The PDK used here is IHP SG13G2 with a modified .lib file: the timing, capacitance and power values were changed, while the .lef, .gds and wire RC files are unchanged. All results below are for the modified .lib, and differ from what the original PDK gives.

[config.mk]
export PLATFORM = ihp-sg13g2
export DESIGN_NAME = conv_window_feeder
export DESIGN_NICKNAME = d
export VERILOG_FILES = /design/src/rtl/conv_window_feeder.sv
export SDC_FILE = /design/constraint.sdc
export NUM_CORES = 1
export LEC_CHECK = 0
export BUFFER_PORTS_ARGS = -buffer_cell sg13g2_buf_2
export CAP_MARGIN = 5
export CORE_MARGIN = 20
export CORE_UTILIZATION = 29
export CTS_CLUSTER_DIAMETER = 30
export DETAILED_ROUTE_END_ITERATION = 6
export LIB_FILES = /design/modified/sg13g2_stdcell_typ_1p20V_25C.lib
export PLACE_DENSITY = 0.51
export SYNTH_ARGS = -nofsm -noshare
export SYNTH_HDL_FRONTEND = slang
export SYNTH_SLANG_ARGS = --single-unit
[constraint.sdc]
create_clock -name i_clk -period 2.4 [get_ports i_clk]
set_input_delay 0.36 -clock i_clk [delete_from_list [all_inputs] [get_ports i_clk]]
set_output_delay 0.36 -clock i_clk [all_outputs]
set_load 0.01 [all_outputs]
[src/rtl/conv_window_feeder.sv]
// conv_window_feeder: CHANNELS x TAPS sliding sample window feeding a conv engine.
// Optional CONV_FEEDER_SNAPSHOT_EN: snapshot bank freezes o_data so sampling never stalls.
module conv_window_feeder #(
  parameter int CHANNELS = 8,
  parameter int TAPS     = 5,
  parameter int DW       = 16,
  parameter int STRIDE   = 1
) (
  input  logic          i_clk,
  input  logic          i_rst_n,
  input  logic          i_valid,
  input  logic [DW-1:0] i_sample,
  output logic          o_ready,
  input  logic          i_flush,
  output logic [DW-1:0] o_data [0:CHANNELS*TAPS-1],
  output logic          o_start,
  input  logic          i_finished,
  output logic          o_busy,
  output logic [15:0]   o_frames
);
  localparam int N  = CHANNELS * TAPS;
  localparam int CW = (CHANNELS > 1) ? $clog2(CHANNELS) : 1;
  localparam int FW = $clog2(TAPS + 1);

  typedef enum logic [1:0] {IDLE, START, WAIT} state_t;

  state_t        state;
  state_t        state_nx;
  logic [CW-1:0] ch;
  logic [FW-1:0] fill;
  logic [FW-1:0] since;
  logic [DW-1:0] stage [0:CHANNELS-1];
  logic [DW-1:0] win [0:N-1];
  logic          fin_q;
  logic          accept;
  logic          frame_done;
  logic          eligible;
  logic          rise;

  assign eligible   = (fill == FW'(TAPS)) && (since == FW'(STRIDE));
  assign rise       = i_finished && !fin_q;
  assign accept     = i_valid && o_ready && !i_flush;
  assign frame_done = accept && (ch == CW'(CHANNELS - 1));

`ifdef CONV_FEEDER_SNAPSHOT_EN
  assign o_ready = 1'b1;
`else
  assign o_ready = (state == IDLE) && !eligible;
`endif

  // state register
  always_ff @(posedge i_clk) begin
    if (!i_rst_n) state <= IDLE;
    else          state <= state_nx;
  end

  // next state and handshake outputs
  always_comb begin
    state_nx = state;
    o_start  = 1'b0;
    o_busy   = 1'b0;
    unique case (state)
      IDLE: begin
        if (eligible) state_nx = START;
      end
      START: begin
        o_start  = 1'b1;
        state_nx = WAIT;
      end
      WAIT: begin
        o_busy = 1'b1;
        if (rise) state_nx = IDLE;
      end
      default: state_nx = IDLE;
    endcase
  end

  // finished history for edge detection
  always_ff @(posedge i_clk) begin
    if (!i_rst_n) fin_q <= 1'b0;
    else          fin_q <= i_finished;
  end

  // channel position, fill level, stride count and staging
  always_ff @(posedge i_clk) begin
    if (!i_rst_n || i_flush) begin
      ch    <= '0;
      fill  <= '0;
      since <= '0;
      for (int c = 0; c < CHANNELS; c++) stage[c] <= '0;
    end else begin
      if (accept) begin
        stage[ch] <= i_sample;
        ch        <= frame_done ? '0 : ch + 1'b1;
      end
      if (frame_done && fill != FW'(TAPS)) fill <= fill + 1'b1;
      if (state == START)
        since <= frame_done ? FW'(1) : '0;
      else if (frame_done && since != FW'(STRIDE))
        since <= since + 1'b1;
    end
  end

  // live window shift and frame counter
  always_ff @(posedge i_clk) begin
    if (!i_rst_n) begin
      o_frames <= '0;
      for (int i = 0; i < N; i++) win[i] <= '0;
    end else if (frame_done) begin
      o_frames <= o_frames + 16'd1;
      for (int c = 0; c < CHANNELS; c++) begin
        for (int t = 0; t < TAPS - 1; t++)
          win[c*TAPS+t] <= win[c*TAPS+t+1];
        win[c*TAPS+TAPS-1] <= (c == CHANNELS - 1) ? i_sample : stage[c];
      end
    end
  end

`ifdef CONV_FEEDER_SNAPSHOT_EN
  logic [DW-1:0] snap [0:N-1];

  // capture the eligible window on entry to START
  always_ff @(posedge i_clk) begin
    if (!i_rst_n) begin
      for (int i = 0; i < N; i++) snap[i] <= '0;
    end else if (state == IDLE && eligible) begin
      snap <= win;
    end
  end

  assign o_data = snap;
`else
  assign o_data = win;
`endif

endmodule

[ihp-sg13g2_excerpts/config.mk]
# From ihp-sg13g2/config.mk (excerpt)
# The design's config.mk overrides what is set with ?=.
export DONT_USE_CELLS += \
sg13g2_lgcp_1 \
sg13g2_sighold \
sg13g2_slgcp_1 \
sg13g2_dfrbp_2
export IO_PLACER_V ?= Metal2
export IO_PLACER_H ?= Metal3
export MIN_ROUTING_LAYER    ?= Metal2
export MAX_ROUTING_LAYER    ?= Metal5
[ihp-sg13g2_excerpts/tech.lef]
# From ihp-sg13g2/lef/sg13g2_tech.lef (excerpt)
LAYER Metal2
  TYPE ROUTING ;
  DIRECTION VERTICAL ;
  PITCH 0.48 ;
  WIDTH 0.20 ;
END Metal2
LAYER Metal3
  TYPE ROUTING ;
  DIRECTION HORIZONTAL ;
  PITCH 0.42 ;
  WIDTH 0.20 ;
END Metal3
LAYER Metal4
  TYPE ROUTING ;
  DIRECTION VERTICAL ;
  PITCH 0.48 ;
  WIDTH 0.20 ;
END Metal4
LAYER Metal5
  TYPE ROUTING ;
  DIRECTION HORIZONTAL ;
  PITCH 0.42 ;
  WIDTH 0.20 ;
END Metal5
# From ihp-sg13g2/lef/sg13g2_stdcell.lef (excerpt)
SITE CoreSite
  CLASS CORE ;
  SIZE 0.48 BY 3.78 ;
END CoreSite
[ihp-sg13g2_excerpts/setRC.tcl]
# From ihp-sg13g2/setRC.tcl (excerpt)
# kohm/um and pF/um, for estimates until the routed wires are extracted.
set_layer_rc -layer Metal2 -resistance 2.53519E-03 -capacitance 1.69121E-04
set_layer_rc -layer Metal3 -resistance 1.54329E-03 -capacitance 1.82832E-04
set_layer_rc -layer Metal4 -resistance 6.31424E-04 -capacitance 1.66454E-04
set_layer_rc -layer Metal5 -resistance 6.84051E-04 -capacitance 8.57431E-05
set_wire_rc -signal -resistance 2.07259E-03 -capacitance 1.73072E-04
set_wire_rc -clock -resistance 2.48603E-03 -capacitance 1.44812E-04
[ihp-sg13g2_excerpts/modified/cells.lib]
/* modified .lib: these are not the original PDK's values */
/* An excerpt, not the whole library; the values are the modified ones that the flow read. Cells:
   for some kinds of gate, the type with the most instances after synthesis (run 1). Some cells of
   the worst setup path after layout (run 1) are included. Some of that path's arcs have their delay
   table, with only the index points near the path's slews and loads. Further tables are examples,
   with their first few index points only. Everything else is left out. */
/* /design/modified/sg13g2_stdcell_typ_1p20V_25C.lib (modified) */
library (sg13g2_stdcell_typ_1p20V_25C) {
  delay_model : table_lookup;
  capacitive_load_unit (1,pf);
  leakage_power_unit : "1pW";
  time_unit : "1ns";
  voltage_unit : "1V";
  nom_voltage : 1.2;
  power_lut_template (POWER_7x7ds1) {
    variable_1 : input_transition_time;
    variable_2 : total_output_net_capacitance;
  }
  lu_table_template (TIMING_DELAY_7x7ds1) {
    variable_1 : input_net_transition;
    variable_2 : total_output_net_capacitance;
  }
  power_lut_template (passive_POWER_7x1ds1) {
    variable_1 : input_transition_time;
  }
  cell (sg13g2_a21oi_1) {
    area : 9.072;
    cell_leakage_power : 97.3055;
    pin (Y) {
      direction : "output";
      function : "!((A1*A2)+B1)";
      timing () {
        related_pin : "A1";
        timing_sense : negative_unate;
        timing_type : combinational;
        cell_rise (TIMING_DELAY_7x7ds1) {
          index_1 ("0.0186, 0.0966");
          index_2 ("0.001, 0.0234, 0.039");
          values ( \
            "0.0455029, 0.173342, 0.260674", \
            "0.0704684, 0.204827, 0.29257" \
          );
        }
      }
    }
    pin (A1) {
      direction : "input";
      capacitance : 0.00385782;
    }
    pin (A2) {
      direction : "input";
      capacitance : 0.00390335;
    }
    pin (B1) {
      direction : "input";
      capacitance : 0.00368421;
    }
  }
  cell (sg13g2_and2_1) {
    area : 9.072;
    cell_leakage_power : 88.0704;
    pin (X) {
      direction : "output";
      function : "(A*B)";
    }
    pin (A) {
      direction : "input";
      capacitance : 0.00371214;
    }
    pin (B) {
      direction : "input";
      capacitance : 0.00370274;
    }
  }
  cell (sg13g2_and4_2) {
    area : 16.3296;
    pin (X) {
      direction : "output";
      function : "(A*B*C*D)";
      timing () {
        related_pin : "D";
        timing_sense : positive_unate;
        timing_type : combinational;
        cell_rise (TIMING_DELAY_7x7ds1) {
          index_1 ("0.0966, 0.174");
          index_2 ("0.001, 0.0468, 0.078");
          values ( \
            "0.292934, 0.440927, 0.512171", \
            "0.325285, 0.47447, 0.54547" \
          );
        }
      }
    }
    pin (A) {
      direction : "input";
      capacitance : 0.00346556;
    }
    pin (B) {
      direction : "input";
      capacitance : 0.00363917;
    }
    pin (C) {
      direction : "input";
      capacitance : 0.00363597;
    }
    pin (D) {
      direction : "input";
      capacitance : 0.00364577;
    }
  }
  cell (sg13g2_buf_2) {
    area : 9.072;
    cell_leakage_power : 216.039;
    pin (X) {
      direction : "output";
      function : "A";
      timing () {
        related_pin : "A";
        timing_sense : positive_unate;
        timing_type : combinational;
        cell_fall (TIMING_DELAY_7x7ds1) {
          index_1 ("0.0186, 0.0966, 0.174");
          index_2 ("0.001, 0.0468, 0.078");
          values ( \
            "0.0866877, 0.174047, 0.223943", \
            "0.138207, 0.227412, 0.277428", \
            "0.172078, 0.263988, 0.314222" \
          );
        }
      }
    }
    pin (A) {
      direction : "input";
      capacitance : 0.00358839;
    }
  }
  cell (sg13g2_dfrbpq_1) {
    area : 48.9888;
    cell_leakage_power : 301.204;
    pin (Q) {
      direction : "output";
      function : "IQ";
    }
    pin (CLK) {
      direction : "input";
      capacitance : 0.00324053;
      internal_power () {
        rise_power (passive_POWER_7x1ds1) {
          index_1 ("0.0186, 0.0966");
          values ( \
            "0.0117096, 0.0113001" \
          );
        }
      }
    }
    pin (D) {
      direction : "input";
      capacitance : 0.00166096;
    }
    pin (RESET_B) {
      direction : "input";
      capacitance : 0.00595139;
    }
    ff (IQ,IQN) {
      clear : "RESET_B'";
      clocked_on : "CLK";
      next_state : "D";
    }
  }
  cell (sg13g2_dfrbpq_2) {
    area : 50.8032;
    pin (Q) {
      direction : "output";
      function : "IQ";
      timing () {
        related_pin : "CLK";
        timing_sense : non_unate;
        timing_type : rising_edge;
        cell_fall (TIMING_DELAY_7x7ds1) {
          index_1 ("0.0186, 0.0966");
          index_2 ("0.001, 0.0468, 0.078");
          values ( \
            "0.233514, 0.320837, 0.369919", \
            "0.286122, 0.373344, 0.422479" \
          );
        }
      }
    }
    pin (CLK) {
      direction : "input";
      capacitance : 0.0032515;
    }
    pin (D) {
      direction : "input";
      capacitance : 0.00166524;
    }
    pin (RESET_B) {
      direction : "input";
      capacitance : 0.00600294;
    }
    ff (IQ,IQN) {
      clear : "RESET_B'";
      clocked_on : "CLK";
      next_state : "D";
    }
  }
  cell (sg13g2_inv_1) {
    area : 5.4432;
    cell_leakage_power : 45.9923;
    pin (Y) {
      direction : "output";
      function : "!(A)";
      timing () {
        related_pin : "A";
        timing_sense : negative_unate;
        timing_type : combinational;
        cell_rise (TIMING_DELAY_7x7ds1) {
          index_1 ("0.0186, 0.0966, 0.174");
          index_2 ("0.001, 0.0234, 0.039");
          values ( \
            "0.0322866, 0.133288, 0.201175", \
            "0.0625384, 0.199985, 0.270577", \
            "0.0776511, 0.252817, 0.331642" \
          );
        }
      }
    }
    pin (A) {
      direction : "input";
      capacitance : 0.00352696;
    }
  }
  cell (sg13g2_mux2_1) {
    area : 18.144;
    cell_leakage_power : 221.705;
    pin (X) {
      direction : "output";
      function : "(!S*A0)+(S*A1)";
      timing () {
        related_pin : "A0";
        timing_sense : positive_unate;
        timing_type : combinational;
        cell_rise (TIMING_DELAY_7x7ds1) {
          index_1 ("0.0186, 0.0966, 0.174");
          index_2 ("0.001, 0.0234");
          values ( \
            "0.074652, 0.141382", \
            "0.108209, 0.175254", \
            "0.131045, 0.198933" \
          );
        }
      }
    }
    pin (A0) {
      direction : "input";
      capacitance : 0.00364252;
    }
    pin (A1) {
      direction : "input";
      capacitance : 0.00377884;
    }
    pin (S) {
      direction : "input";
      capacitance : 0.00661591;
    }
  }
  cell (sg13g2_nand3_1) {
    area : 9.072;
    cell_leakage_power : 56.6701;
    pin (Y) {
      direction : "output";
      function : "!(A*B*C)";
      timing () {
        related_pin : "A";
        timing_sense : negative_unate;
        timing_type : combinational;
        cell_rise (TIMING_DELAY_7x7ds1) {
          index_1 ("0.0186, 0.0966, 0.174");
          index_2 ("0.001, 0.0234");
          values ( \
            "0.0384279, 0.134081", \
            "0.0739413, 0.198552", \
            "0.0915637, 0.249785" \
          );
        }
      }
      internal_power () {
        related_pin : "C";
        rise_power (POWER_7x7ds1) {
          index_1 ("0.0186, 0.0966, 0.174");
          index_2 ("0.001, 0.0234, 0.039");
          values ( \
            "0.00204897, 0.00205935, 0.00202484", \
            "0.001864, 0.0019664, 0.00196134", \
            "0.00191617, 0.00191726, 0.00194495" \
          );
        }
      }
    }
    pin (A) {
      direction : "input";
      capacitance : 0.00273578;
    }
    pin (B) {
      direction : "input";
      capacitance : 0.00285902;
    }
    pin (C) {
      direction : "input";
      capacitance : 0.00283021;
    }
  }
  cell (sg13g2_nor2_1) {
    area : 7.2576;
    cell_leakage_power : 48.9249;
    pin (Y) {
      direction : "output";
      function : "!(A+B)";
    }
    pin (A) {
      direction : "input";
      capacitance : 0.0035576;
    }
    pin (B) {
      direction : "input";
      capacitance : 0.0034153;
    }
  }
  cell (sg13g2_nor2_2) {
    area : 10.8864;
    pin (Y) {
      direction : "output";
      function : "!(A+B)";
      timing () {
        related_pin : "A";
        timing_sense : negative_unate;
        timing_type : combinational;
        cell_fall (TIMING_DELAY_7x7ds1) {
          index_1 ("0.0186, 0.0966");
          index_2 ("0.001, 0.0234");
          values ( \
            "0.0401962, 0.0863887", \
            "0.0831128, 0.156342" \
          );
        }
      }
    }
    pin (A) {
      direction : "input";
      capacitance : 0.00678988;
    }
    pin (B) {
      direction : "input";
      capacitance : 0.00655705;
    }
  }
  cell (sg13g2_o21ai_1) {
    area : 9.072;
    cell_leakage_power : 134.238;
    pin (Y) {
      direction : "output";
      function : "!((A1+A2)*B1)";
      timing () {
        related_pin : "A1";
        timing_sense : negative_unate;
        timing_type : combinational;
        cell_rise (TIMING_DELAY_7x7ds1) {
          index_1 ("0.0186, 0.0966");
          index_2 ("0.001, 0.0234, 0.039");
          values ( \
            "0.110957, 0.371221, 0.549433", \
            "0.158278, 0.425013, 0.603696" \
          );
        }
      }
      internal_power () {
        related_pin : "B1";
        rise_power (POWER_7x7ds1) {
          index_1 ("0.0186, 0.0966");
          index_2 ("0.001, 0.0234");
          values ( \
            "0.00220946, 0.00287948", \
            "0.00200937, 0.00257155" \
          );
        }
      }
    }
    pin (A1) {
      direction : "input";
      capacitance : 0.00397843;
    }
    pin (A2) {
      direction : "input";
      capacitance : 0.00394191;
    }
    pin (B1) {
      direction : "input";
      capacitance : 0.00378736;
    }
  }
  cell (sg13g2_or3_1) {
    area : 12.7008;
    cell_leakage_power : 108.511;
    pin (X) {
      direction : "output";
      function : "(A+B+C)";
      timing () {
        related_pin : "A";
        timing_sense : positive_unate;
        timing_type : combinational;
        cell_rise (TIMING_DELAY_7x7ds1) {
          index_1 ("0.0186, 0.0966");
          index_2 ("0.001, 0.0234");
          values ( \
            "0.100708, 0.206227", \
            "0.16449, 0.270624" \
          );
        }
      }
    }
    pin (A) {
      direction : "input";
      capacitance : 0.00360598;
    }
    pin (B) {
      direction : "input";
      capacitance : 0.00351341;
    }
    pin (C) {
      direction : "input";
      capacitance : 0.00334028;
    }
  }
  cell (sg13g2_tiehi) {
    area : 7.2576;
    cell_leakage_power : 52.2595;
    pin (L_HI) {
      direction : "output";
      function : "1";
    }
  }
}
(results with the modified .lib)
# Use of the excerpt's cells after synthesis (run 1)
[synth_cell_usage]
columns = ["cell_type", "count", "total_area_um2"]
rows = [
  ["dfrbpq_1", 780, 38211.3],
  ["o21ai_1", 659, 5978.4],
  ["nand3_1", 647, 5869.6],
  ["a21oi_1", 645, 5851.4],
  ["buf_2", 180, 1633.0],
  ["and2_1", 118, 1070.5],
  ["mux2_1", 115, 2086.6],
  ["nor2_1", 24, 174.2],
  ["inv_1", 5, 27.2],
  ["or3_1", 3, 38.1],
  ["nor2_2", 1, 10.9],
  ["tiehi", 1, 7.3],
  ["types not in the excerpt (18)", 344, 4552.3],
  ["all cells", 3522, 65510.7],
]

# Cell delays on the worst setup path of the routed design (run 1)
# Extracted parasitics: loads include the wires, and delays are computed at the effective capacitance, not at the whole load.
[layout_launch]
path_type = "register -> output"
launch_clock_arrival_ns = 0.7520
[layout_arcs]
columns = ["cell_type", "pins", "edge_in_out", "wire_delay_in_ns", "input_transition_ns", "output_load_pF", "arc_delay_ns", "out_arrival_ns"]
rows = [
  ["dfrbpq_2", "CLK to Q", "rise to fall", 0.0000, 0.0280, 0.0201, 0.2759, 1.0280],
  ["nor2_2", "A to Y", "fall to rise", 0.0004, 0.0607, 0.0129, 0.1522, 1.1805],
  ["and4_2", "D to X", "rise to rise", 0.0001, 0.1243, 0.0327, 0.4067, 1.5874],
  ["buf_16", "A to X", "rise to rise", 0.0009, 0.1507, 0.0384, 0.1678, 1.7561],
  ["buf_16", "A to X", "rise to rise", 0.0016, 0.0418, 0.0156, 0.0995, 1.8571],
  ["nor2_2", "A to Y", "rise to fall", 0.0003, 0.0270, 0.0045, 0.0525, 1.9099],
  ["buf_2", "A to X", "fall to fall", 0.0000, 0.0692, 0.0176, 0.1521, 2.0620],
]
[layout_capture]
arrival_ns = 2.0625
required_ns = 2.0400
slack_ns = -0.0225

(results with the modified .lib)
==> results of run 1 <==
-- metrics by stage --
step                setup TNS (ps)  setup WS, ps  std cells   util  hold WS (ps)
floorplan                        0           469       4301      -           392
global placement            -93170          -296       5291  0.358           410
detailed placement         -126950          -648       5304  0.358           419
CTS                         -11590          -284       5903  0.451          9.26
global route                -38070          -451       5926  0.455           132
finish                       -22.5         -22.5       5934  0.456           339
-- cell type report --
| type | count | share of cell area |
|---|---|---|
| clock inverter | 151 | 0.00948 |
| tie | 780 | 0.0554 |
| multi-input combinational | 2305 | 0.217 |
| sequential | 780 | 0.374 |
| timing repair buffer | 1489 | 0.163 |
| clock buffer | 415 | 0.181 |
| inverter | 6 | 0.000337 |
| antenna | 8 | 0.000426 |
-- timing repair --
action	in CTS	in global routing
setup buffers	27	15
gates resized for setup	128	104
endpoints found under the hold margin	14	44
hold buffers	6	13
pin swaps	15	33
endpoints found under the setup margin	231	629
-- tightest hold or removal path, stage by stage --
cell and delay, ps:
buf_2 130, buf_1 140, nand3b_1 160, nor3_1 120, mux2_1 130
-- sequential cells by signal (all words and copies together) (netlist names) --
register and flops:
stage 112, fill 3, since 3, ch 3, o_frames 16, state 2
fin_q 1, o_data 640
-- layout by cell type (no fill, tap or decap) --
cell type | synthesis | routed
nor2_2 | 1 | 4
dlygate4sd3_1 | 0 | 19
buf_1 | 108 | 379
nor3_1 | 10 | 10
mux2_1 | 115 | 115
and2_1 | 118 | 118
or2_1 | 2 | 2
nand3_1 | 647 | 647
o21ai_1 | 659 | 659
nor2b_1 | 5 | 3
nand3b_1 | 3 | 3
buf_8 | 74 | 150
dfrbpq_2 | 0 | 5
dfrbpq_1 | 780 | 775
nand2_1 | 20 | 20
or3_1 | 3 | 3
nand4_1 | 29 | 29
tiehi | 1 | 780
and4_1 | 5 | 2
a21o_1 | 2 | 2
nor2_1 | 24 | 21
a21oi_1 | 645 | 645
buf_2 | 180 | 813
nor2b_2 | 1 | 3
and3_1 | 4 | 4
nor4_2 | 7 | 7
antennanp | 0 | 8
buf_16 | 0 | 431
inv_1 | 5 | 81
and4_2 | 0 | 3
nor3_2 | 2 | 2
nand2b_1 | 2 | 2
buf_4 | 68 | 112
inv_2 | 1 | 73
nor4_1 | 1 | 1
inv_4 | 0 | 3
-- path summary, 6_finish.rpt --
path / startpoint / end / slack [ps] / depth (start not counted)
worst max register to register: since[1]$_SDFFE_PP0P_ / o_data[211]$_SDFFE_PN0P_ / 30 / 11
worst min-delay path: i_flush / ch[1]$_SDFFE_PP0P_ / 340 / 5
worst min register to register: stage[3][1]$_SDFFCE_PN0P_ / o_data[321]$_SDFFE_PN0P_ / 430 / 2
worst max-delay path: since[1]$_SDFFE_PP0P_ / o_ready / -20 / 6
-- kinds of logic after synthesis --
group                  Yosys count
AO/OA/AOI/OAI                 1306
AND/OR/NAND/NOR                884
flip-flops                     780
buffers and inverters          436
multiplexers                   115
other                            1
-- routing by layer --
layer	wire, um	share of wire	vias up	track usage
Metal1	-	-	17200	-
Metal2	106000	0.54	15500	0.227
Metal3	85700	0.44	472	0.148
Metal4	3030	0.016	6	0.000343
Metal5	26	0.00013	-	0
-- power breakdown --
group	switching (W)	internal, W	total [W]
registers	0.00000541	0.0187	0.0187
clock network	0.00963	0.0311	0.0408
logic	0.000422	0.000121	0.000543
total	0.0101	0.0499	0.0600
==> results.rst, run 1 <==
.. list-table::
   :header-rows: 1

   * - Metric
     - Value
   * - Routed via count divided by cell count
     - 5.60
   * - Area share of xor/xnor cells in the synthesized design
     - 0
   * - Buffer levels on the longest clock path
     - 4
   * - Top-count cell post-synth
     - dfrbpq_1
   * - Deepest level of the CTS H-tree
     - 6
   * - Area of the multi-input gates
     - 22100 um2
   * - Post-synthesis instance area
     - 65500 um2
   * - Final cell area excluding filler cells
     - 102000 um2
   * - Worst hold path class
     - in2reg
   * - CTS tree
     - done
   * - Iter 0 DRT Violations
     - 1776
   * - Finish-stage setup viols
     - 1
   * - Core Area
     - 224000 um2
   * - Run status
     - finished, violations left
   * - Main combinational cell family by area after synthesis
     - compound AO/OA/AOI/OAI gates
   * - Post-synth top area share
     - 0.583
   * - Crit path buffers/inverters
     - 3
   * - Root buffer cell
     - buf_16
   * - Cell breakdown of the critical path
     - nor2_2 > and4_2 > buf_16 > buf_16 > nor2_2 > buf_2
   * - Fill count
     - 13.0k
   * - Max-fanout violation count
     - 2
   * - Full die area
     - 266000 um2
   * - First-pass GRT wire length
     - 279 mm
   * - Number of tap instances
     - 0
   * - Synth Flop Type
     - dfrbpq_1
   * - Wire length after detailed routing
     - 195 mm
   * - Site row count
     - 125
   * - Period minus WS final
     - 2420 ps
   * - Avg WL per Cell
     - 32.8 um
   * - Fraction of the yosys area taken by sequential cells
     - 0.583
   * - Total global routing track utilization
     - 0.0921
   * - IO buf count
     - 679
   * - Height of the die
     - 515 um
   * - Clk pin slew, worst setup/hold paths
     - 30 ps
   * - Worst path top cell family by delay
     - simple AND/OR/NAND/NOR gates
   * - Failing checks
     - max-fanout violations, negative setup slack
   * - Path type of the worst setup path
     - reg2out
   * - Largest stage delay on the critical path
     - 410 ps
   * - TritonCTS Buffers
     - 354
   * - Die W
     - 515 um
   * - Maximum clock frequency
     - 0.413 GHz
   * - Actual slew at the worst max-slew pin
     - 520 ps
   * - Number of nets still failing antenna checks after routing
     - 0
   * - Simple logic cell fraction of the synthesized area
     - 0.125
   * - Area overhead of the layout relative to synthesis
     - 56.0%
   * - Number of sinks on the clock net
     - 780
   * - Kind of end point of the critical path
     - output port
   * - Power per cell area
     - 587 nW/um2
   * - Initial antenna violation count
     - 2
   * - Post-synthesis cell type with the largest combined area
     - dfrbpq_1
   * - Synth top cells by count
     - 780 x dfrbpq_1, 659 x o21ai_1, 647 x nand3_1
   * - Clk_skew
     - 38.4 ps
   * - Period utilization
     - 1.01
   * - Post-detail-place hpwl
     - 148 mm
   * - CP Launch Type
     - flop
   * - Setup repair after global routing missed its margin
     - true
   * - Number of distinct library cells after synthesis
     - 30
   * - Share of the synthesized area in compound gates (AO/OA/AOI/OAI)
     - 0.181
   * - Post-route worst setup slack
     - -22.5 ps
   * - Count of boundary I/O pins
     - 680
   * - Vias in the first global route
     - 34.3k
   * - Grt ovf
     - 0
   * - Total DRC errors in the routed layout
     - 0
   * - Slew Limit Fails
     - 0
   * - Synthesis Warnings
     - 1
   * - Leading post-synthesis cells by cell area
     - dfrbpq_1 58%, o21ai_1 9.1%, nand3_1 9.0%
   * - Mean Syn Cell Area
     - 18.6 um2
   * - Maximum fanout encountered on the critical timing path
     - 3
   * - Hold Violations, Final
     - 0
   * - Sequential cell area in the final layout
     - 38200 um2
   * - Required arrival time at the worst endpoint
     - 2040 ps
   * - Number of violations of the max-capacitance limit
     - 0
   * - Gp weighted congestion
     - 0.586
   * - Starting Density
     - 0.292
   * - Largest vdd supply drop
     - 15900 uV
   * - Number of nets in the layout
     - 5737
   * - Total via count in the routed design
     - 33.2k
   * - Share of cells above drive strength 1
     - 0.271
   * - Multiplexer fraction of the synthesized cell area
     - 0.0319
   * - Pre-Repair DR Iteration Count
     - 5
   * - Slowest cell on crit path
     - and4_2
   * - Largest net degree at the start of global routing
     - 17
   * - Max_slew headroom
     - 0.793
   * - Instance area after placement
     - 80300 um2
   * - Leakage
     - 7850 nW
   * - Total power consumption of the routed design
     - 0.0600 W
   * - Synthesized instance count
     - 3522
   * - CP Data Arrival Time
     - 2060 ps
   * - Flops & latches, synth
     - 780
   * - Clock insertion delay at the later pin of the skew report
     - 750 ps
(Power assumes the default switching activity.)
==> run 2, diff against run 1 <==
--- a/config.mk
+++ b/config.mk
@@ -8,11 +8,11 @@
 export BUFFER_PORTS_ARGS = -buffer_cell sg13g2_buf_2
 export CAP_MARGIN = 5
 export CORE_MARGIN = 20
-export CORE_UTILIZATION = 29
+export CORE_UTILIZATION = 25
 export CTS_CLUSTER_DIAMETER = 30
 export DETAILED_ROUTE_END_ITERATION = 6
 export LIB_FILES = /design/modified/sg13g2_stdcell_typ_1p20V_25C.lib
-export PLACE_DENSITY = 0.51
+export PLACE_DENSITY = 0.46
 export SYNTH_ARGS = -nofsm -noshare
 export SYNTH_HDL_FRONTEND = slang
 export SYNTH_SLANG_ARGS = --single-unit
==> constraint.sdc (replaced) <==
create_clock -name i_clk -period 2.9 [get_ports i_clk]
set_input_delay 0.435 -clock i_clk [delete_from_list [all_inputs] [get_ports i_clk]]
set_output_delay 0.435 -clock i_clk [all_outputs]
set_load 0.01 [all_outputs]
(results with the modified .lib)
==> run 2 against run 1 <==
Largest cell class unchanged. Sequential power is 18% lower. Setup slack gained 220 ps. Register-to-register slack better by 160 ps. Critical endpoint is now o_data[637]$_SDFFE_PN0P_. The flow finishes with violations (max-fanout violations). Sequential share of layout area grew 1.6 points. Highest routed layer unchanged. Via count shrank 2.3%. Non-clock buffer count down 96. Die area increased by 15%.
==> results.rst, run 2 (same netlist as run 1, synthesis figures left out) <==
.. list-table::
   :header-rows: 1

   * - Metric
     - Value
   * - Flip-flop count of the largest register, all copies and words added
     - 640 (unchanged)
   * - Critical R2R Launch
     - fill[2]$_SDFFE_PP0P_
   * - Largest net degree at the start of global routing
     - 17 (unchanged)
   * - Total global routing track utilization
     - 0.0834 (-0.00868)
   * - Endpoint of the lowest-slack register-to-register path
     - o_data[637]$_SDFFE_PN0P_
   * - Count of boundary I/O pins
     - 680 (unchanged)
   * - Iter 0 DRT Violations
     - 1411 (-21%)
   * - CTS tree
     - done
   * - Full die area
     - 305000 um2 (+15%)
   * - Hold Violations, Final
     - 0 (unchanged)
   * - Post-Route Setup TNS
     - 0 ps (+22.5 ps)
   * - Buffer levels on the longest clock path
     - 4 (unchanged)
   * - Gp weighted congestion
     - 0.548 (-6.5%)
   * - CP Data Arrival Time
     - 3260 ps (+1200 ps)
   * - Number of nets still failing antenna checks after routing
     - 0 (unchanged)
   * - Number of violations of the max-capacitance limit
     - 0 (unchanged)
   * - Clk pin slew, worst setup/hold paths
     - 30 ps (about the same)
   * - First-pass GRT wire length
     - 288 mm (+3.4%)
   * - Total DRC errors in the routed layout
     - 0 (unchanged)
   * - Slew Limit Fails
     - 0 (unchanged)
   * - Routed Metal2 length
     - 102 mm (-3.7%)
   * - Reg2reg path depth
     - 10 (-1)
   * - Grt ovf
     - 0 (unchanged)
   * - Period minus WS final
     - 2710 ps
   * - Number of tap instances
     - 0 (unchanged)
   * - Metal4 Wirelength
     - 1.34 mm (-56%)
   * - Crit path to
     - o_data[637]$_SDFFE_PN0P_
   * - Sw Pwr
     - 0.00838 W (-17%)
   * - Starting Density
     - 0.253 (-0.0393)
   * - Maximum fanout encountered on the critical timing path
     - 8 (+5)
   * - Core Area
     - 259000 um2 (+16%)
   * - Power per cell area
     - 505 nW/um2 (-14%)
   * - Deepest level of the CTS H-tree
     - 6 (unchanged)
   * - Total via count in the routed design
     - 32.4k (-2.3%)
   * - Combinational Power Share
     - 0.008 (about the same)
   * - Number of nets in the layout
     - 5653 (-1.5%)
   * - Most frequent cells in the layout
     - 780 x tiehi, 779 x dfrbpq_1, 775 x buf_2
   * - FF-to-FF setup slack
     - 190 ps (+160 ps)
   * - Kind of end point of the critical path
     - flop
   * - Actual slew at the worst max-slew pin
     - 1100 ps (+577 ps)
   * - IO buf count
     - 679 (unchanged)
   * - Clk_skew
     - 35.0 ps (-3.41 ps)
   * - Site row count
     - 134 (+7.2%)
   * - CP Launch Type
     - flop
   * - Run status
     - finished, violations left
   * - Vias in the first global route
     - 34.6k (+1.1%)
   * - Total power consumption of the routed design
     - 0.0495 W (-17%)
   * - Worst hold path class
     - in2reg
   * - Max_slew headroom
     - 0.563 (-0.230)
   * - Wire length after detailed routing
     - 202 mm (+3.6%)
   * - Area of the multi-input gates
     - 22100 um2 (about the same)
   * - Clock insertion delay at the later pin of the skew report
     - 760 ps (about the same)
   * - Cell-internal power
     - 0.0411 W (-18%)
   * - Required arrival time at the worst endpoint
     - 3450 ps (+1410 ps)
   * - Routed via count divided by cell count
     - 5.56 (-0.75%)
   * - TritonCTS Buffers
     - 366 (+3.4%)
   * - Number of sinks on the clock net
     - 780 (unchanged)
   * - Die W
     - 552 um (+7.1%)
   * - Maximum clock frequency
     - 0.369 GHz
   * - Fill count
     - 16.3k (+25%)
   * - Pre-Repair DR Iteration Count
     - 5 (unchanged)
   * - Period utilization
     - 0.933
   * - Root buffer cell
     - buf_16
   * - Leading cell type in the layout, fill and taps excluded
     - tiehi
   * - Height of the die
     - 552 um (+7.1%)
   * - Reg power frac
     - 0.312 (about the same)
   * - Leakage
     - 9850 nW (+26%)
   * - Path type of the worst setup path
     - reg2reg
   * - Avg WL per Cell
     - 34.6 um (+5.3%)
   * - Switching share of power
     - 0.169 (+0.00145)
   * - Failing checks
     - max-fanout violations
   * - Share of cells above drive strength 1
     - 0.231 (-0.0405)
   * - Post-detail-place hpwl
     - 155 mm (+4.7%)
   * - Area overhead of the layout relative to synthesis
     - 49.5%
   * - Largest vdd supply drop
     - 10900 uV (-32%)
   * - Max-fanout violation count
     - 1 (-1)
   * - Critical Path Source
     - fill[2]$_SDFFE_PP0P_
   * - Initial antenna violation count
     - 1 (-1)
   * - Finish-stage setup viols
     - 0 (-1)
   * - Clock network power share
     - 0.680 (about the same)
   * - Sequential cell area in the final layout
     - 38200 um2 (about the same)
   * - Metal3 wire len
     - 98.3 mm (+15%)
## run 2: worst min-delay path by stage
stage,start,endpoint,depth (start not counted)
2_1_floorplan,stage[3][0]$_SDFFCE_PN0P_,o_data[320]$_SDFFE_PN0P_,2
3_3_place_gp,stage[3][8]$_SDFFCE_PN0P_,o_data[328]$_SDFFE_PN0P_,2
3_5_place_dp,stage[3][8]$_SDFFCE_PN0P_,o_data[328]$_SDFFE_PN0P_,2
4_1_cts,i_sample[0],stage[0][0]$_SDFFCE_PN0P_,2
5_1_grt,i_sample[7],stage[6][7]$_SDFFCE_PN0P_,2
6_report,i_sample[7],stage[6][7]$_SDFFCE_PN0P_,2
## run 2: power by group through the flow
| stage | sequential, W | clock (W) | combinational (W) |
|---|---|---|---|
| after detailed placement | 0.0156 | 0 | 0.000415 |
| after global placement | 0.0156 | 0 | 0.000416 |
| after CTS | 0.0154 | 0.0338 | 0.000418 |
| after floorplan | 0.0156 | 0 | 0.000263 |
| after global routing | 0.0154 | 0.0345 | 0.000484 |
| final | 0.0154 | 0.0337 | 0.000420 |
## run 2: cell type report
cell class / instances / area share
diodes: 1 / 0.0000556
flip-flops and latches: 780 / 0.390
multi-input cells: 2305 / 0.226
clock buffers: 411 / 0.188
repair buffers: 1393 / 0.127
clock inverters: 164 / 0.0104
inverters: 6 / 0.000352
tie cells: 780 / 0.0578
## run 2: metrics by stage
step | instances | hold WS (ps) | util | worst slack, ps | cell area, um2
2_1_floorplan | 4301 | 392 | - | 894 | 71200
3_3_place_gp | 5246 | 416 | 0.302 | 13.8 | 78300
3_5_place_dp | 5253 | 420 | 0.302 | -184 | 78400
4_1_cts | 5832 | 26.0 | 0.378 | 17.7 | 97900
5_1_grt | 5840 | 7.65 | 0.378 | -13.4 | 98000
6_report | 5840 | 205 | 0.378 | 193 | 98000
## run 2: critical path, stage by stage, from the launching register on
cell and delay, ps:
dfrbpq_2 290, nor2b_2 230, buf_1 160, nand4_1 310
buf_4 290, buf_2 270, buf_1 240, buf_1 260
buf_1 250, nand3_1 150, a21oi_1 80
## run 2: timing repair
action                     4_1_cts  5_1_grt
hold buffers                     2        1
gates resized for setup          7        4
setup buffers                    2        6
setup endpoints to repair        1       74
pin swaps                        1        1
hold endpoints to repair        10        1
cloned                           0        0
## run 2: layer usage
| metal | GRT usage | up-vias | part of all wire |
|---|---|---|---|
| Metal3 | 0.148 | 287 | 0.49 |
| Metal5 | 0 | - | 0.00023 |
| Metal2 | 0.188 | 15100 | 0.51 |
| Metal4 | 0.0000947 | 5 | 0.0067 |
| Metal1 | - | 17000 | - |
==> run 3, diff against run 2 <==
--- a/config.mk
+++ b/config.mk
@@ -9,8 +9,10 @@
 export CAP_MARGIN = 5
 export CORE_MARGIN = 20
 export CORE_UTILIZATION = 25
+export CTS_BUF_LIST = sg13g2_buf_2 sg13g2_buf_4 sg13g2_buf_8
 export CTS_CLUSTER_DIAMETER = 30
 export DETAILED_ROUTE_END_ITERATION = 6
+export GPL_ROUTABILITY_DRIVEN = 0
 export LIB_FILES = /design/modified/sg13g2_stdcell_typ_1p20V_25C.lib
 export PLACE_DENSITY = 0.46
 export SYNTH_ARGS = -nofsm -noshare
(results with the modified .lib)
==> run 3 against run 2 <==
The flow still finishes with violations (max-fanout violations). Utilization shrank 3.3 points. Maximum frequency rose by 0.29%. Final area shrank 8.8%. Power shrank 30%. Hold slack worse by 63 ps. Critical path depth fell by 1. Setup slack better by 7.7 ps. Global-route usage barely moved. Largest cell class unchanged.
==> results.rst, run 3 (same netlist as run 1, synthesis figures left out) <==
.. list-table::
   :header-rows: 1

   * - Metric
     - Value
   * - CTS tree
     - done
   * - CP Data Arrival Time
     - 3340 ps (+80 ps)
   * - Final Hold Slack
     - 142 ps (-62.5 ps)
   * - FF-to-FF setup slack
     - 200 ps (about the same)
   * - Iter 0 DRT Violations
     - 1307 (-7.4%)
   * - Root buffer cell
     - buf_8
   * - Buffer levels on the longest clock path
     - 4 (unchanged)
   * - Clock insertion delay at the later pin of the skew report
     - 820 ps (+60 ps)
   * - Area of the multi-input gates
     - 22100 um2 (about the same)
   * - Die W
     - 552 um (unchanged)
   * - Utilization after layout
     - 0.345 (-0.0333)
   * - Post-route worst setup slack
     - 201 ps (+7.71 ps)
   * - Run status
     - finished, violations left
   * - Max Used Layer
     - Metal5
   * - Clk pin slew, worst setup/hold paths
     - 40 ps (about the same)
   * - Failing checks
     - max-fanout violations
   * - Clock network power share
     - 0.543 (-0.137)
   * - IO buf count
     - 679 (unchanged)
   * - Metal3 wire len
     - 98.1 mm (-0.24%)
   * - Deepest level of the CTS H-tree
     - 6 (unchanged)
   * - Setup repair after global routing missed its margin
     - true
   * - Clk_skew
     - 27.8 ps (-7.19 ps)
   * - Period utilization
     - 0.931 (-0.00266)
   * - Largest net degree at the start of global routing
     - 17 (unchanged)
   * - Core Area
     - 259000 um2 (unchanged)
   * - Number of violations of the max-capacitance limit
     - 0 (unchanged)
   * - First-pass GRT wire length
     - 287 mm (-0.32%)
   * - Routed via count divided by cell count
     - 5.58 (+0.46%)
   * - Worst hold path class
     - in2reg
   * - Number of sinks on the clock net
     - 780 (unchanged)
   * - Initial antenna violation count
     - 1 (unchanged)
   * - Site row count
     - 134 (unchanged)
   * - Instance count along the most critical hold path
     - 2 (unchanged)
   * - Reg power frac
     - 0.444 (+0.132)
   * - Starting Density
     - 0.253 (unchanged)
   * - Setup WS pre-CTS
     - -184 ps (unchanged)
   * - Pre-Repair DR Iteration Count
     - 4 (-1)
   * - Combinational Power Share
     - 0.012 (+0.004)
   * - Total global routing track utilization
     - 0.0832 (-0.000218)
   * - Wire length after detailed routing
     - 201 mm (-0.24%)
   * - Number of cells in the finished layout apart from fillers
     - 5847 (+0.12%)
   * - Avg WL per Cell
     - 34.4 um (-0.36%)
   * - Area overhead of the layout relative to synthesis
     - 36.4%
   * - Routed Metal2 length
     - 101 mm (-0.77%)
   * - Switching share of power
     - 0.174 (+0.00506)
   * - Largest vdd supply drop
     - 14000 uV (+28%)
   * - Number of nets in the layout
     - 5660 (+0.12%)
   * - Full die area
     - 305000 um2 (unchanged)
   * - Maximum fanout encountered on the critical timing path
     - 8 (unchanged)
   * - Cell-internal power
     - 0.0286 W (-30%)
   * - Max_slew headroom
     - 0.568 (+0.00581)
   * - Sw Pwr
     - 0.00605 W (-28%)
   * - Metal4 Wirelength
     - 1.91 mm (+42%)
   * - Actual slew at the worst max-slew pin
     - 1080 ps (-14.6 ps)
   * - CP Launch Type
     - flop
   * - Worst min-delay path startpoint
     - i_sample[10]
   * - Flip-flop count of the largest register, all copies and words added
     - 640 (unchanged)
   * - Worst Hold Endpoint
     - stage[6][10]$_SDFFCE_PN0P_
   * - Share of cells above drive strength 1
     - 0.230 (-0.000447)
   * - Max-fanout violation count
     - 1 (unchanged)
   * - Number of tap instances
     - 0 (unchanged)
   * - Kind of end point of the critical path
     - flop
   * - Sequential cell area in the final layout
     - 38200 um2 (about the same)
   * - Most frequent cells in the layout
     - 780 x tiehi, 778 x dfrbpq_1, 773 x buf_2
   * - Placed Cells
     - 5253 (unchanged)
   * - Post-detail-place hpwl
     - 155 mm (unchanged)
   * - Critical Path Source
     - fill[2]$_SDFFE_PP0P_
   * - Required arrival time at the worst endpoint
     - 3540 ps (+90 ps)
   * - Endpoint of the lowest-slack register-to-register path
     - o_data[85]$_SDFFE_PN0P_
   * - Grt ovf
     - 0 (unchanged)
   * - Slew Limit Fails
     - 0 (unchanged)
   * - Total DRC errors in the routed layout
     - 0 (unchanged)
   * - Critical R2R Launch
     - fill[2]$_SDFFE_PP0P_
   * - Path type of the worst setup path
     - reg2reg
   * - Reg2reg path depth
     - 9 (-1)
   * - Height of the die
     - 552 um (unchanged)
   * - Leading cell type in the layout, fill and taps excluded
     - tiehi
   * - Vias in the first global route
     - 34.6k (+0.026%)
   * - Count of boundary I/O pins
     - 680 (unchanged)
   * - TritonCTS Buffers
     - 366 (unchanged)
   * - Leakage
     - 10000 nW (+1.5%)
   * - Number of nets still failing antenna checks after routing
     - 0 (unchanged)
   * - Finish-stage setup viols
     - 0 (unchanged)
   * - Maximum clock frequency
     - 0.370 GHz (+0.29%)
   * - Fill count
     - 17.0k (+4.6%)
   * - Hold Violations, Final
     - 0 (unchanged)
   * - Period minus WS final
     - 2700 ps (-7.71 ps)
   * - Total via count in the routed design
     - 32.6k (+0.58%)
   * - Power per cell area
     - 388 nW/um2 (-23%)
   * - Total power consumption of the routed design
     - 0.0347 W (-30%)
==> run 3: changes by cell type in the layout (fill, tap and decap cells not counted), sizes merged <==
cell and change:
dlygate4sd3 +8, buf -1
==> run 3: layout make-up <==
class / instances / area share
Clock inverter: 164 / 0.0114
Inverter: 6 / 0.000386
Tie cell: 780 / 0.0634
Clock buffer: 411 / 0.109
Timing Repair Buffer: 1400 / 0.141
Antenna cell: 1 / 0.0000609
Multi-Input combinational cell: 2305 / 0.248
Sequential cell: 780 / 0.428
==> run 3: what timing repair did <==
action,4_1_cts,5_1_grt
hold buffers,4,7
setup buffers,2,6
endpoints found under the setup margin,1,89
hold endpoints to repair,12,7
resized for setup,7,5
pin swaps,1,2
==> run 3: power by group through the flow <==
| stage | Sequential, W | Combinational, W | Clock, W |
|---|---|---|---|
| floorplan | 0.0156 | 0.000263 | 0 |
| global placement | 0.0156 | 0.000416 | 0 |
| detailed placement | 0.0156 | 0.000415 | 0 |
| CTS | 0.0154 | 0.000420 | 0.0189 |
| global route | 0.0154 | 0.000492 | 0.0196 |
| finish | 0.0154 | 0.000429 | 0.0189 |
==> run 3: routing by layer <==
metal | up-vias | track usage
Metal2 | 15300 | 0.188
Metal3 | 336 | 0.148
Metal5 | - | 0
Metal1 | 17000 | -
Metal4 | 2 | 0.0000947
==> run 3: per-stage QoR <==
| step | instance area [um2] | TNS, ps |
|---|---|---|
| floorplan | 71200 | 0 |
| global placement | 78300 | 0 |
| detailed placement | 78400 | -965 |
| CTS | 89200 | -36.4 |
| global route | 89300 | -9.93 |
| finish | 89300 | 0 |
==> run 3: worst max-delay path by stage <==
stage                                 endpoint  slack, ps  cells past startpoint
detailed placement    o_data[639]$_SDFFE_PN0P_       -180                     12
finish                 o_data[85]$_SDFFE_PN0P_        200                      9
CTS                                    o_ready        -40                      6
floorplan            o_frames[14]$_SDFFE_PN0P_        890                      7
global route          o_data[634]$_SDFFE_PN0P_         -8                     10
global placement    stage[5][14]$_SDFFCE_PN0P_         10                      8
==> run 3: worst max-delay path: stages (launching register included) <==
cell      delay [ps]
dfrbpq_2         290
nor2b_2          230
and4_2           420
buf_1            200
buf_8            190
buf_1            180
buf_1            320
buf_1            370
o21ai_1          210
a21oi_1          120
